[src/rtl/led_ctrl_pkg.sv]
// Shared mode encoding for the LED bank controller.
// Modes advance in a fixed ring on each debounced button press.
package led_ctrl_pkg;

  localparam int MODE_W = 2;

  localparam logic [MODE_W-1:0] MODE_MIRROR = 2'd0;
  localparam logic [MODE_W-1:0] MODE_BLINK  = 2'd1;
  localparam logic [MODE_W-1:0] MODE_SCAN   = 2'd2;
  localparam logic [MODE_W-1:0] MODE_COUNT  = 2'd3;

  function automatic logic [MODE_W-1:0] mode_next(input logic [MODE_W-1:0] m);
    logic [MODE_W-1:0] n;
    case (m)
      MODE_MIRROR: n = MODE_BLINK;
      MODE_BLINK:  n = MODE_SCAN;
      MODE_SCAN:   n = MODE_COUNT;
      default:     n = MODE_MIRROR;
    endcase
    return n;
  endfunction

endpackage

[src/rtl/input_debounce.sv]
// Two-flop synchroniser followed by a whole-vector stability filter.
// The output only follows the synchronised input after DEB_CYCLES consecutive differing cycles.
module input_debounce #(
  parameter int W          = 1,
  parameter int DEB_CYCLES = 1_000_000
) (
  input  logic         clk_i,
  input  logic         rst_i,
  input  logic [W-1:0] d_i,
  output logic [W-1:0] q_o
);

  localparam int CNT_W = (DEB_CYCLES > 1) ? $clog2(DEB_CYCLES) : 1;

  logic [W-1:0]     r_meta;
  logic [W-1:0]     r_sync;
  logic [W-1:0]     r_db;
  logic [CNT_W-1:0] r_cnt;
  logic             w_diff;
  logic             w_done;

  // One shared counter: a different bit changing mid-count keeps the run going.
  assign w_diff = (r_sync != r_db);
  assign w_done = (r_cnt == CNT_W'(DEB_CYCLES - 1));

  always_ff @(posedge clk_i or posedge rst_i) begin
    if (rst_i) begin
      r_meta <= '0;
      r_sync <= '0;
      r_db   <= '0;
      r_cnt  <= '0;
    end else begin
      r_meta <= d_i;
      r_sync <= r_meta;
      if (w_diff) begin
        if (w_done) begin
          r_db  <= r_sync;
          r_cnt <= '0;
        end else begin
          r_cnt <= r_cnt + CNT_W'(1);
        end
      end else begin
        r_cnt <= '0;
      end
    end
  end

  assign q_o = r_db;

endmodule

[src/rtl/led_bank_ctrl.sv]
// Switch/LED bank controller: debounced inputs, mode ring, step prescaler and four display modes.
// led_o and mode_o are registered from next-state values so both change on the same edge.
module led_bank_ctrl
  import led_ctrl_pkg::*;
#(
  parameter int WIDTH       = 7,
  parameter int DEB_CYCLES  = 1_000_000,
  parameter int STEP_CYCLES = 25_000_000
) (
  input  logic              clk_i,
  input  logic              rst_i,
  input  logic [WIDTH-1:0]  sw_i,
  input  logic              btn_i,
  output logic [WIDTH-1:0]  led_o,
  output logic [MODE_W-1:0] mode_o
);

  localparam int PW    = $clog2(STEP_CYCLES);
  localparam int POS_W = $clog2(WIDTH);

  logic [WIDTH-1:0]  w_sw_db;
  logic              w_btn_db;
  logic              r_btn_prev;
  logic              w_adv;
  logic              w_tick;

  logic [MODE_W-1:0] r_mode;
  logic [PW-1:0]     r_presc;
  logic              r_phase;
  logic [POS_W-1:0]  r_pos;
  logic              r_dir_dn;
  logic [WIDTH-1:0]  r_cnt;
  logic [WIDTH-1:0]  r_led;

  logic [MODE_W-1:0] w_mode_nxt;
  logic [PW-1:0]     w_presc_nxt;
  logic              w_phase_nxt;
  logic [POS_W-1:0]  w_pos_nxt;
  logic              w_dir_dn_nxt;
  logic [WIDTH-1:0]  w_cnt_nxt;
  logic [WIDTH-1:0]  w_led_nxt;

  input_debounce #(
    .W          (WIDTH),
    .DEB_CYCLES (DEB_CYCLES)
  ) u_sw_deb (
    .clk_i (clk_i),
    .rst_i (rst_i),
    .d_i   (sw_i),
    .q_o   (w_sw_db)
  );

  input_debounce #(
    .W          (1),
    .DEB_CYCLES (DEB_CYCLES)
  ) u_btn_deb (
    .clk_i (clk_i),
    .rst_i (rst_i),
    .d_i   (btn_i),
    .q_o   (w_btn_db)
  );

  assign w_adv  = w_btn_db & ~r_btn_prev;
  assign w_tick = (r_presc == PW'(STEP_CYCLES - 1));

  always_comb begin
    w_mode_nxt   = r_mode;
    w_presc_nxt  = r_presc + PW'(1);
    w_phase_nxt  = r_phase;
    w_pos_nxt    = r_pos;
    w_dir_dn_nxt = r_dir_dn;
    w_cnt_nxt    = r_cnt;
    // A mode change restarts every animation and swallows a coincident tick.
    if (w_adv) begin
      w_mode_nxt   = mode_next(r_mode);
      w_presc_nxt  = '0;
      w_phase_nxt  = 1'b0;
      w_pos_nxt    = '0;
      w_dir_dn_nxt = 1'b0;
      w_cnt_nxt    = '0;
    end else if (w_tick) begin
      w_presc_nxt = '0;
      case (r_mode)
        MODE_BLINK: w_phase_nxt = ~r_phase;
        MODE_SCAN: begin
          if (!r_dir_dn) begin
            w_pos_nxt = r_pos + POS_W'(1);
            if (w_pos_nxt == POS_W'(WIDTH - 1)) w_dir_dn_nxt = 1'b1;
          end else begin
            w_pos_nxt = r_pos - POS_W'(1);
            if (w_pos_nxt == '0) w_dir_dn_nxt = 1'b0;
          end
        end
        MODE_COUNT: w_cnt_nxt = r_cnt + WIDTH'(1);
        default: ;
      endcase
    end
  end

  always_comb begin
    w_led_nxt = '0;
    case (w_mode_nxt)
      MODE_MIRROR: w_led_nxt = w_sw_db;
      MODE_BLINK:  w_led_nxt = w_phase_nxt ? w_sw_db : '0;
      MODE_SCAN:   w_led_nxt = WIDTH'(1) << w_pos_nxt;
      default:     w_led_nxt = w_cnt_nxt;
    endcase
  end

  always_ff @(posedge clk_i or posedge rst_i) begin
    if (rst_i) begin
      r_btn_prev <= 1'b0;
      r_mode     <= MODE_MIRROR;
      r_presc    <= '0;
      r_phase    <= 1'b0;
      r_pos      <= '0;
      r_dir_dn   <= 1'b0;
      r_cnt      <= '0;
      r_led      <= '0;
    end else begin
      r_btn_prev <= w_btn_db;
      r_mode     <= w_mode_nxt;
      r_presc    <= w_presc_nxt;
      r_phase    <= w_phase_nxt;
      r_pos      <= w_pos_nxt;
      r_dir_dn   <= w_dir_dn_nxt;
      r_cnt      <= w_cnt_nxt;
      r_led      <= w_led_nxt;
    end
  end

  assign led_o  = r_led;
  assign mode_o = r_mode;

endmodule

[config.mk]
export PLATFORM = ihp-sg13g2
export DESIGN_NAME = led_bank_ctrl
export DESIGN_NICKNAME = d
export VERILOG_FILES = /design/src/rtl/led_ctrl_pkg.sv /design/src/rtl/input_debounce.sv /design/src/rtl/led_bank_ctrl.sv
export SDC_FILE = /design/constraint.sdc
export NUM_CORES = 1
export LEC_CHECK = 0
export ABC_AREA = 1
export BUFFER_PORTS_ARGS = -buffer_cell sg13g2_buf_1
export CAP_MARGIN = 20
export CORE_ASPECT_RATIO = 0.7
export CORE_UTILIZATION = 55
export CTS_CLUSTER_DIAMETER = 40
export CTS_CLUSTER_SIZE = 4
export DETAILED_ROUTE_END_ITERATION = 8
export GPL_ROUTABILITY_DRIVEN = 0
export PLACE_DENSITY = 0.75
export REMOVE_ABC_BUFFERS = 1
export SLEW_MARGIN = 20
export SYNTH_ARGS = -nofsm -noshare
export SYNTH_HDL_FRONTEND = slang
export SYNTH_SLANG_ARGS = --single-unit
export TNS_END_PERCENT = 10
[constraint.sdc]
create_clock -name clk_i -period 5.2 [get_ports clk_i]
set_input_delay 0.52 -clock clk_i [delete_from_list [all_inputs] [get_ports clk_i]]
set_output_delay 0.52 -clock clk_i [all_outputs]
set_load 0.02 [all_outputs]
==> summary.md, run 1 <==
| Metric | Value |
|---|---|
| Clk sink count | `111` |
| Final setup vio count | `0` |
| Post-route DRC violation count | `0` |
| IO buf count | `18` |
| Final hold vios | `0` |
| Worst Setup End Kind | `flip-flop` |
| # resized after CTS | `0` |
| Status | `finished with violations` |
| Critical path class | `flip-flop to flip-flop` |
| Synth Register Bits | `111` |
| Row Count | `28` |
| Max-fanout violation count | `1` |
| GR Overflow Total | `0` |
| Largest net degree at the start of global routing | `17` |
| Flop2flop setup slack | `3280 ps` |
| Clk_skew | `5.24 ps` |
| First-pass GRT wire length | `22.2 mm` |
| Clock Path Buffers | `2` |
| Most frequent cell after synthesis | `dfrbpq_1` |
| Die W | `189 um` |
| Synth Cell Area | `0.00912 mm2` |
| Hold_sp | `u_sw_deb.r_meta[2]` |
| Top post-synthesis cells by area | `dfrbpq_1 60%, nor2_1 6.9%, nor3_1 6.5%, inv_1 4.7%, nand3_1 4.1%` |
| Final worst path period need | `1920 ps` |
| Post-Synthesis Cells | `543` |
| Clk slew on worst S/H paths | `30 ps` |
| Hold-critical path endpoint | `u_sw_deb.r_sync[2]` |
| HP Class | `flip-flop to flip-flop` |
| PwrDens | `192 mW/mm2` |
| Setup TNS Final | `0 ps` |
| Total power | `1950 uW` |
| Most used cell, CP | `nand2_1` |
| Final Util | `62.4%` |
| RSZ-0062 raised after global routing | `no` |
| Worst-Skew Late Latency | `300 ps` |
| Distinct cell type count after synthesis | `28` |
| CP max-delay cell | `nor3_1` |
| Tapcell Cnt | `0` |
| Largest stage delay on the critical path | `240 ps` |
| CTS Root Cell | `buf_8` |
| WP data arrival | `2110 ps` |
| # Post-CTS Setup Buffers | `0` |
| Core area | `0.0163 mm2` |
| Slew headroom | `86.7%` |
| Static leakage | `0.444 uW` |
| Inst Count DP | `579` |
| Cell taking the most area after synthesis | `dfrbpq_1` |
| Grt Metal4 use | `0%` |
| Max H-tree Level | `4` |
| DR WL Metal3 | `6.07 mm` |
| VDD IR max | `0.00335 V` |
| Metal3 GRT Util | `11.4%` |
| Final wirelength | `13.1 mm` |
| Achievable Freq | `0.520 GHz` |
| Worst EP required | `5380 ps` |
| Max cap viols | `0` |
| Ys Warns | `1` |
| Cts bufs inserted | `17` |
| Reg2reg end | `led_o[6]` |
| Routed wl Metal4 | `280 um` |
| Final #Nets | `608` |
| DP HPWL | `10.1 mm` |
| GR peak layer | `Metal2` |
| Metal2 usage | `18.0%` |
| Post-Layout Cell Count | `597` |
| Synth-to-layout area growth | `11.1%` |
| Antenna diodes | `0` |
| Least-Margin Pin Slew | `332 ps` |
| Die Height | `143 um` |
| Filler cell count | `797` |
| CP max FO | `5` |
| Initial core utilization | `56.1%` |
| CTS Hold Buffers Added | `0` |
| Metal2 WL | `6.71 mm` |
| Synth top cells by count | `111 x dfrbpq_1, 87 x nor2_1, 78 x inv_1` |
| Share of cells above drive strength 1 | `8.38%` |
| CP Buf/Inv Count | `0` |
| Hold Path Depth | `0` |
| Initial DRC Count | `255` |
| Routed WL per cell | `21.9 um` |
| GRT Total Usage | `7.14%` |
| Post-synth top area share | `59.6%` |
| Worst R2R Start | `r_presc[19]` |
| Top Ports | `19` |
| Final Slew Violations | `0` |
| Failing checks | `fanout limit` |
| WHS | `192 ps` |
| R2R depth | `12` |
| Syn_area_per_cell | `16.8 um2` |
| Die area | `0.0270 mm2` |
| Most used DFF post-synth | `dfrbpq_1` |
| Total iterations of the first detailed-routing run | `4` |
| Worst setup SP type | `flip-flop` |
| Vias in the first global route | `3,813` |
| TritonCTS clock tree | `built` |
| Via/cell ratio | `6.19` |
| Cell type group with the largest total delay on the critical path | `simple AND/OR/NAND/NOR gates` |
| Via count of the routed design | `3,698` |
| Cell Chain, Critical Path | `nand2_1, nor3_1, nand3_1, nor3_1, nand2_1, nor2_1, nand2_1, nor3_2, nand3_1, a21oi_1, nand3_1, nand2_1` |
| Antenna violations before repair | `0` |
| Register area share after synthesis | `59.6%` |
| Antenna violation net count after detailed routing | `0` |
| Final period utilization | `37.0%` |
[report_power, final]
part | switching (uW) | total, uW | internal (uW)
Combinational | 25.7 | 49.5 | 23.8
Sequential | 13.0 | 1210 | 1190
Clock | 230 | 691 | 461
[layout by cell type (no fill, tap or decap), drive strengths merged, types with 10 or more instances in the layout]
cell	netlist	routed
nor2b	10	10
nand2	59	59
nand3	41	41
buf	6	59
dfrbpq	111	111
nor2	90	90
a21oi	11	11
nor3	76	76
inv	81	82
[through the flow]
step           area (um2)  setup slack, ps
6_report            10100             3280
4_1_cts             10100             3270
3_5_place_dp         9380             3260
5_1_grt             10100             2960
2_1_floorplan        9080             2570
3_3_place_gp         9380             3410
[area by class of cell]
cell class,count,area [um2],share of cell area (%)
multi-input combinational,345,3190,31.5
sequential,111,5440,53.6
clock buffer,17,749,7.39
clock inverter,1,5.44,0.0537
inverter,81,446,4.40
timing repair buffer,42,305,3.01
[worst register-to-register path: cells and delay by family (launching register included)]
family | cells | stage delay [ps]
AOI/OAI and AO/OA | 1 | 130
DFF | 1 | 210
and+or+nand+nor | 11 | 1480
[worst max-delay path by stage]
stage                       from                 end  slack, ps  cells past startpoint
3_3_place_gp   u_sw_deb.r_cnt[0]  u_sw_deb.r_cnt[17]       3410                     16
6_report             r_presc[19]            led_o[6]       3280                     12
5_1_grt              r_presc[19]            led_o[6]       2960                     12
4_1_cts              r_presc[19]            led_o[6]       3270                     12
3_5_place_dp         r_presc[19]            led_o[6]       3260                     12
2_1_floorplan              rst_i            led_o[0]       2570                      1
[cell families after synthesis]
| group | after synthesis | share of synthesized area [%] |
|---|---|---|
| simple gates | 309 | 30.0 |
| buf+inv | 87 | 5.37 |
| xor+xnor | 9 | 1.43 |
| compound gates | 19 | 1.99 |
| flops | 111 | 59.6 |
| mux | 8 | 1.59 |
[metal layers]
layer	part of all wire, %	vias up
Metal1	-	1957
Metal2	51	1681
Metal3	46	60
Metal4	2.1	0
Metal5	0	-
[state kept, by name, summed over array words and instances, names as in the netlist]
register and count:
mode_o 2, u_btn_deb.r_sync 1, r_dir_dn 1, u_sw_deb.q_o 7, r_cnt 7, u_sw_deb.r_meta 7
u_btn_deb.q_o 1, r_btn_prev 1, u_sw_deb.r_sync 7, u_btn_deb.r_meta 1, u_sw_deb.r_cnt 20, r_presc 25
u_btn_deb.r_cnt 20, r_pos 3, led_o 7, r_phase 1
Power figures use the tool's default switching activity.
==> run 2, diff against run 1 <==
- CORE_UTILIZATION: 55 -> 54
- PLACE_DENSITY: 0.75 -> 0.77
- clock period: 5.2 -> 1.69 ns (I/O delays scaled with it)
==> run 2 against run 1 <==
Utilization increased by 3.9 points; clock skew fell by 1.1 ps; combinational power grew to 3.5 times the previous value; sequential share of layout area decreased by 3.6 points; power grew to 3.1 times the previous value; sequential cell count is the same; routed wire length is 13% higher; the flow finishes with violations (fanout limit, setup timing); critical path type unchanged; critical endpoint is now u_btn_deb.r_cnt[17]; largest cell class unchanged; fmax grew 8.5%; register-to-register slack got worse by 3400 ps; via count up 11%.
==> summary.md, run 2 (synthesis gave the netlist of run 1 again) <==
| Metric | Value |
|---|---|
| Status | `finished with violations (unchanged)` |
| Failing checks | `fanout limit, setup timing (was fanout limit)` |
| IO buf count | `18 (unchanged)` |
| Top Registers | `r_presc (25), u_btn_deb.r_cnt (20), u_sw_deb.r_cnt (20) (unchanged)` |
| Final hold vios | `0 (unchanged)` |
| Top Ports | `19 (unchanged)` |
| Initial DRC Count | `235 (was 255)` |
| Routed WL per cell | `22.0 um (was 21.9 um)` |
| Final period utilization | `105% (was 37.0%)` |
| TritonCTS clock tree | `built (unchanged)` |
| CTS Root Cell | `buf_8 (unchanged)` |
| Inst Count DP | `602 (was 579)` |
| Final worst path period need | `1770 ps (was 1920 ps)` |
| Final #Nets | `679 (was 608)` |
| GR Overflow Total | `0 (unchanged)` |
| PwrDens | `551 mW/mm2 (was 192 mW/mm2)` |
| WP data arrival | `1940 ps (was 2110 ps)` |
| Row Count | `28 (unchanged)` |
| Worst-Skew Late Latency | `300 ps (about the same)` |
| Most frequent cells in the layout | `106 x dfrbpq_1, 101 x buf_1, 82 x nor2_1 (was 111 x dfrbpq_1, 87 x nor2_1, 79 x inv_1)` |
| Die area | `0.0274 mm2 (was 0.0270 mm2)` |
| Static leakage | `0.420 uW (was 0.444 uW)` |
| Routed wl Metal4 | `790 um (was 280 um)` |
| Final Slew Violations | `0 (unchanged)` |
| Worst EP required | `1860 ps (was 5380 ps)` |
| Die Height | `144 um (was 143 um)` |
| Final wirelength | `14.7 mm (was 13.1 mm)` |
| Max-fanout violation count | `1 (unchanged)` |
| Antenna violations before repair | `0 (unchanged)` |
| DR WL Metal3 | `6.10 mm (was 6.07 mm)` |
| Least-Margin Pin Slew | `363 ps (was 332 ps)` |
| Clk sink count | `111 (unchanged)` |
| Largest register FFs | `25 (unchanged)` |
| Clk slew on worst S/H paths | `30 ps (about the same)` |
| Largest register by flop count | `r_presc (unchanged)` |
| Tapcell Cnt | `0 (unchanged)` |
| Largest net degree at the start of global routing | `17 (unchanged)` |
| Clk_skew | `4.16 ps (was 5.24 ps)` |
| RSZ-0062 raised after global routing | `yes (was no)` |
| Max H-tree Level | `4 (unchanged)` |
| Worst Setup End Kind | `flip-flop (unchanged)` |
| Metal2 WL | `7.81 mm (was 6.71 mm)` |
| Critical path class | `flip-flop to flip-flop (unchanged)` |
| GRT Total Usage | `7.21% (was 7.14%)` |
| HP Class | `flip-flop to flip-flop (unchanged)` |
| Final Util | `66.3% (was 62.4%)` |
| Achievable Freq | `0.564 GHz (was 0.520 GHz)` |
| Commonest non-fill, non-tap cell in the layout | `dfrbpq_1 (unchanged)` |
| Post-Layout Cell Count | `668 (was 597)` |
| Slew headroom | `85.5% (was 86.7%)` |
| VDD IR max | `0.0227 V (was 0.00335 V)` |
| Fin worst setup slack | `-81.9 ps (was 3280 ps)` |
| Worst setup SP type | `flip-flop (unchanged)` |
| Via count of the routed design | `4,087 (was 3,698)` |
| Synth-to-layout area growth | `19.3% (was 11.1%)` |
| Antenna diodes | `0 (unchanged)` |
| Max cap viols | `0 (unchanged)` |
| Total iterations of the first detailed-routing run | `5 (was 4)` |
| Cts bufs inserted | `17 (unchanged)` |
| Post-route DRC violation count | `0 (unchanged)` |
| Die W | `190 um (was 189 um)` |
| Clock Path Buffers | `2 (unchanged)` |
| Via/cell ratio | `6.12 (was 6.19)` |
| DP HPWL | `10.3 mm (was 10.1 mm)` |
| Final setup vio count | `4 (was 0)` |
| CP max FO | `5 (unchanged)` |
| Vias in the first global route | `3,905 (was 3,813)` |
| Initial core utilization | `55.6% (was 56.1%)` |
| Share of cells above drive strength 1 | `13.3% (was 8.38%)` |
| Antenna violation net count after detailed routing | `0 (unchanged)` |
| First-pass GRT wire length | `23.1 mm (was 22.2 mm)` |
| Core area | `0.0164 mm2 (was 0.0163 mm2)` |
run 2: cell types whose count changed in the layout (fill, tap and decap cells not counted), sizes merged:
cell and change:
dlygate4sd3 +8, buf +63
run 2: cell type report:
type                       count  area, um2
clock inverter                 1       5.44
fill                         742       5530
timing repair buffer         113        900
multi-input combinational    345       3320
sequential                   111       5450
inverter                      81        457
clock buffer                  17        749
run 2: worst paths after layout:
| check | slack [ps] | cells past startpoint | to | startpoint |
|---|---|---|---|---|
| min in group asynchronous | 250 | 2 | u_sw_deb.r_sync[0] | rst_i |
| worst min register to register | 190 | 0 | u_sw_deb.r_sync[4] | u_sw_deb.r_meta[4] |
| worst max-delay path | -80 | 11 | u_btn_deb.r_cnt[17] | u_btn_deb.r_cnt[0] |
| max in group asynchronous | 890 | 4 | r_presc[5] | rst_i |
| worst min-delay path | 190 | 0 | u_sw_deb.r_sync[4] | u_sw_deb.r_meta[4] |
| worst max register to register | -80 | 11 | u_btn_deb.r_cnt[17] | u_btn_deb.r_cnt[0] |
run 2: metal layers:
metal	share of wire [%]	GRT usage [%]	up-vias
Metal1	-	-	2104
Metal3	42	11.2	142
Metal4	5.4	0.0170	2
Metal5	0.034	0	-
Metal2	53	18.6	1839
run 2: worst max-delay path, cell delays in order, from the launching register on:
cell and delay [ps]:
dfrbpq_2 190, nand2_2 70, nor3_2 90, nand4_1 180, nor3_2 170, nand3_1 190, nor3_2 140, nand3_1 170
nor3_2 200, and2_1 140, buf_1 70, nor3_1 30
run 2: where the power goes:
group / internal (uW) / switching (uW) / total (uW)
logic: 86.3 / 85.9 / 172
clock network: 1420 / 693 / 2110
registers: 3670 / 40.5 / 3710
run 2: repair_timing:
item	4_1_cts	5_1_grt
resized for setup	2	36
hold endpoints to repair	8	0
pin swaps	0	24
endpoints found under the setup margin	5	29
setup buffers	1	39
hold buffers	8	0
run 2: through the flow:
stage	setup WS [ps]	hold WS [ps]	cell area, um2	TNS, ps	power (uW)
after floorplan	-592	184	9080	-65730	3860
after global placement	82.2	185	9550	0	3890
after detailed placement	-14.9	184	9550	-14.9	3900
after CTS	-22.1	193	10500	-22.1	6030
after global routing	-231	195	10900	-2220	6150
final	-81.9	191	10900	-224	5990
==> run 3, diff against run 2 <==
- ABC_AREA: 1 -> unset
- CORE_UTILIZATION: 54 -> 55
- PLACE_DENSITY: 0.77 -> 0.78
==> run 3 against run 2 <==
The run ends with fanout limit unresolved; clock skew is 5.3 ps higher; synthesized area is 10% higher; worst setup slack better by 190 ps; largest cell class unchanged; largest power group unchanged.
==> summary.md, run 3 <==
| Metric | Value |
|---|---|
| Status | `finished with violations (unchanged)` |
| Failing checks | `fanout limit (was fanout limit, setup timing)` |
| Post-synth top area share | `54.0% (was 59.6%)` |
| Vias in the first global route | `4,191 (was 3,905)` |
| VDD IR max | `0.0180 V (was 0.0227 V)` |
| Clk sink count | `111 (unchanged)` |
| Metal2 WL | `8.11 mm (was 7.81 mm)` |
| Total iterations of the first detailed-routing run | `4 (was 5)` |
| DP HPWL | `11.6 mm (was 10.3 mm)` |
| Synth Register Bits | `111 (unchanged)` |
| Share of cells above drive strength 1 | `4.84% (was 13.3%)` |
| Max cap viols | `0 (unchanged)` |
| Internal Power | `5140 uW (was 5170 uW)` |
| Setup TNS Final | `0 ps (was -224 ps)` |
| Routed WL per cell | `24.1 um (was 22.0 um)` |
| Top post-synthesis cells by area | `dfrbpq_1 54%, nor2_1 7.3%, xnor2_1 6.8%, xor2_1 5.9%, mux2_1 3.1% (was dfrbpq_1 60%, nor2_1 6.9%, nor3_1 6.5%, inv_1 4.7%, nand3_1 4.1%)` |
| CTS Root Cell | `buf_8 (unchanged)` |
| Filler cell count | `843 (was 742)` |
| Synth top cells by count | `111 x dfrbpq_1, 101 x nor2_1, 47 x xnor2_1 (was 111 x dfrbpq_1, 87 x nor2_1, 78 x inv_1)` |
| Most frequent cell after synthesis | `dfrbpq_1 (unchanged)` |
| Largest stage delay on the critical path | `280 ps (was 200 ps)` |
| Die W | `197 um (was 190 um)` |
| WP data arrival | `1760 ps (was 1940 ps)` |
| Worst EP required | `1860 ps (about the same)` |
| Main combinational cell family by area after synthesis | `simple AND/OR/NAND/NOR gates (unchanged)` |
| Via/cell ratio | `6.30 (was 6.12)` |
| Largest register by flop count | `r_presc (unchanged)` |
| Least-Margin Pin Slew | `328 ps (was 363 ps)` |
| Antenna violation net count after detailed routing | `0 (unchanged)` |
| Net Sw Power | `840 uW (was 819 uW)` |
| Initial core utilization | `57.0% (was 55.6%)` |
| WHS | `191 ps (about the same)` |
| Core area | `0.0177 mm2 (was 0.0164 mm2)` |
| Inst Count DP | `608 (was 602)` |
| Final period utilization | `93.8% (was 105%)` |
| Fin worst setup slack | `105 ps (was -81.9 ps)` |
| Cell type group with the largest total delay on the critical path | `simple AND/OR/NAND/NOR gates (unchanged)` |
| Commonest non-fill, non-tap cell in the layout | `dfrbpq_1 (unchanged)` |
| Post-Layout Cell Count | `640 (was 668)` |
| Die Height | `148 um (was 144 um)` |
| Clock Path Buffers | `2 (unchanged)` |
| Initial DRC Count | `266 (was 235)` |
| Setup WS pre-CTS | `21.6 ps (was -14.9 ps)` |
| Final worst path period need | `1590 ps (was 1770 ps)` |
| Part of the power in registers | `62.1% (was 61.9%)` |
| Most used cell, CP | `nand3_1 (was nor3_2)` |
| Post-synthesis compound-gate area fraction | `1.75% (was 1.99%)` |
| Via count of the routed design | `4,035 (was 4,087)` |
| Post-route DRC violation count | `0 (unchanged)` |
| Routed wl Metal4 | `409 um (was 790 um)` |
| Distinct cell type count after synthesis | `28 (unchanged)` |
| Top Registers | `r_presc (25), u_btn_deb.r_cnt (20), u_sw_deb.r_cnt (20) (unchanged)` |
| Largest register FFs | `25 (unchanged)` |
| Logic gate share of total power | `2.3% (was 2.9%)` |
| XOR/XNOR Fraction of Synth Area | `12.7% (was 1.43%)` |
| IO buf count | `18 (unchanged)` |
| HP Class | `flip-flop to flip-flop (unchanged)` |
| Worst-Skew Late Latency | `300 ps (about the same)` |
| Cts bufs inserted | `17 (unchanged)` |
| Multiplexer share of the synthesized area | `3.06% (was 1.59%)` |
| First-pass GRT wire length | `26.0 mm (was 23.1 mm)` |
| PwrDens | `530 mW/mm2 (was 551 mW/mm2)` |
| Top Ports | `19 (unchanged)` |
| Max H-tree Level | `4 (unchanged)` |
| Achievable Freq | `0.631 GHz (was 0.564 GHz)` |
| Final setup vio count | `0 (was 4)` |
| CP max-delay cell | `nor4_1 (was nor3_2)` |
| Final #Nets | `651 (was 679)` |
| CP max FO | `8 (was 5)` |
| Slew headroom | `86.9% (was 85.5%)` |
| DR WL Metal3 | `6.89 mm (was 6.10 mm)` |
| Sw Share | `14.0% (was 13.7%)` |
| Flop2flop setup slack | `100 ps (was -80 ps)` |
| Tapcell Cnt | `0 (unchanged)` |
| Worst setup SP type | `flip-flop (unchanged)` |
| Final hold vios | `0 (unchanged)` |
| Most frequent cells in the layout | `111 x dfrbpq_1, 101 x nor2_1, 69 x buf_1 (was 106 x dfrbpq_1, 101 x buf_1, 82 x nor2_1)` |
| RSZ-0062 raised after global routing | `yes (unchanged)` |
| Post-synthesis simple-gate area fraction | `24.6% (was 30.0%)` |
| Synth-to-layout area growth | `12.0% (was 19.3%)` |
| Final wirelength | `15.4 mm (was 14.7 mm)` |
| Cell taking the most area after synthesis | `dfrbpq_1 (unchanged)` |
| Clk_skew | `9.42 ps (was 4.16 ps)` |
| CP Buf/Inv Count | `2 (was 1)` |
| Static leakage | `0.468 uW (was 0.420 uW)` |
| Post-Synthesis Cells | `572 (was 543)` |
| Antenna violations before repair | `0 (unchanged)` |
| Most used DFF post-synth | `dfrbpq_1 (unchanged)` |
| Critical path class | `flip-flop to flip-flop (unchanged)` |
| Largest net degree at the start of global routing | `17 (unchanged)` |
| Row Count | `29 (was 28)` |
| Ys Warns | `1 (unchanged)` |
| Cell Chain, Critical Path | `nand4_1, or4_1, buf_2, buf_1, nor4_1, mux2_1, nand3_1, nand3_1 (was nand2_2, nor3_2, nand4_1, nor3_2, nand3_1, nor3_2, nand3_1, nor3_2, and2_1, buf_1, nor3_1)` |
| Syn_area_per_cell | `17.6 um2 (was 16.8 um2)` |
| Clk pwr share | `35.6% (was 35.2%)` |
| Clk slew on worst S/H paths | `30 ps (about the same)` |
| Die area | `0.0292 mm2 (was 0.0274 mm2)` |
| Final Slew Violations | `0 (unchanged)` |
| GRT Total Usage | `7.55% (was 7.21%)` |
| Antenna diodes | `0 (unchanged)` |
| Synth Cell Area | `0.0101 mm2 (was 0.00912 mm2)` |
| TritonCTS clock tree | `built (unchanged)` |
| Worst Setup End Kind | `flip-flop (unchanged)` |
| Max-fanout violation count | `1 (unchanged)` |
| GR Overflow Total | `0 (unchanged)` |
| Register area share after synthesis | `54.0% (was 59.6%)` |
[run 3: cell types whose count changed after synthesis, moves of 10 or more]
cell     delta
and2_1     +10
buf_1      +21
inv_1      -55
nand2_2    -10
nand4_1    +17
nor2_1     +14
nor3_1     -51
nor4_1     +15
xnor2_1    +46
xor2_1     +33
[run 3: what timing repair did]
action                                 in CTS  in global routing
resized for setup                           0                  7
setup endpoints to repair                   0                 19
setup buffers                               0                  6
hold buffers                                8                  0
endpoints found under the hold margin       8                  0
[run 3: worst paths after layout]
check / startpoint / endpoint / cells after the start
min in group asynchronous: rst_i / u_btn_deb.r_cnt[18] / 2
hold reg to reg: u_sw_deb.r_meta[1] / u_sw_deb.r_sync[1] / 0
setup reg to reg: r_presc[11] / led_o[3] / 8
max in group asynchronous: rst_i / r_presc[20] / 4
hold / removal: u_sw_deb.r_meta[1] / u_sw_deb.r_sync[1] / 0
setup / recovery: r_presc[11] / led_o[3] / 8
[run 3: kinds of logic (layout without fill, tap and decap cells)]
logic type / count (synthesis) / in the layout
compound gates: 18 / 18
mux: 17 / 17
buf+inv: 56 / 124
xor+xnor: 88 / 88
simple gates: 282 / 282
flops: 111 / 111
[run 3: per-stage QoR]
| stage | total power (uW) | utilization [%] | area, um2 |
|---|---|---|---|
| 2_1_floorplan | 3830 | - | 9800 |
| 5_1_grt | 6130 | 63.8 | 11300 |
| 3_5_place_dp | 3870 | 58.3 | 10300 |
| 3_3_place_gp | 3860 | 58.3 | 10300 |
| 6_report | 5980 | 63.8 | 11300 |
| 4_1_cts | 6020 | 63.3 | 11200 |
[run 3: cell type report]
| cell class | count | area, um2 | share of cell area [%] |
|---|---|---|---|
| timing repair buffer | 83 | 697 | 6.17 |
| sequential | 111 | 5440 | 48.2 |
| inverter | 23 | 125 | 1.11 |
| clock inverter | 1 | 5.44 | 0.0482 |
| multi-input combinational | 405 | 4270 | 37.8 |
| clock buffer | 17 | 749 | 6.64 |
[run 3: power groups by stage]
| stage | combinational (uW) | clock, uW | sequential [uW] |
|---|---|---|---|
| final | 139 | 2130 | 3710 |
| after global routing | 155 | 2260 | 3720 |
| after CTS | 141 | 2160 | 3710 |
| after detailed placement | 125 | 0 | 3740 |
| after global placement | 119 | 0 | 3740 |
| after floorplan | 89.0 | 0 | 3740 |
[run 3: metal layers]
layer / vias to the layer above / GRT usage (%) / share of wire, %
Metal5: - / 0 / 0
Metal4: 0 / 0.0467 / 2.7
Metal3: 85 / 12.0 / 45
Metal2: 1825 / 18.9 / 53
Metal1: 2125 / - / -
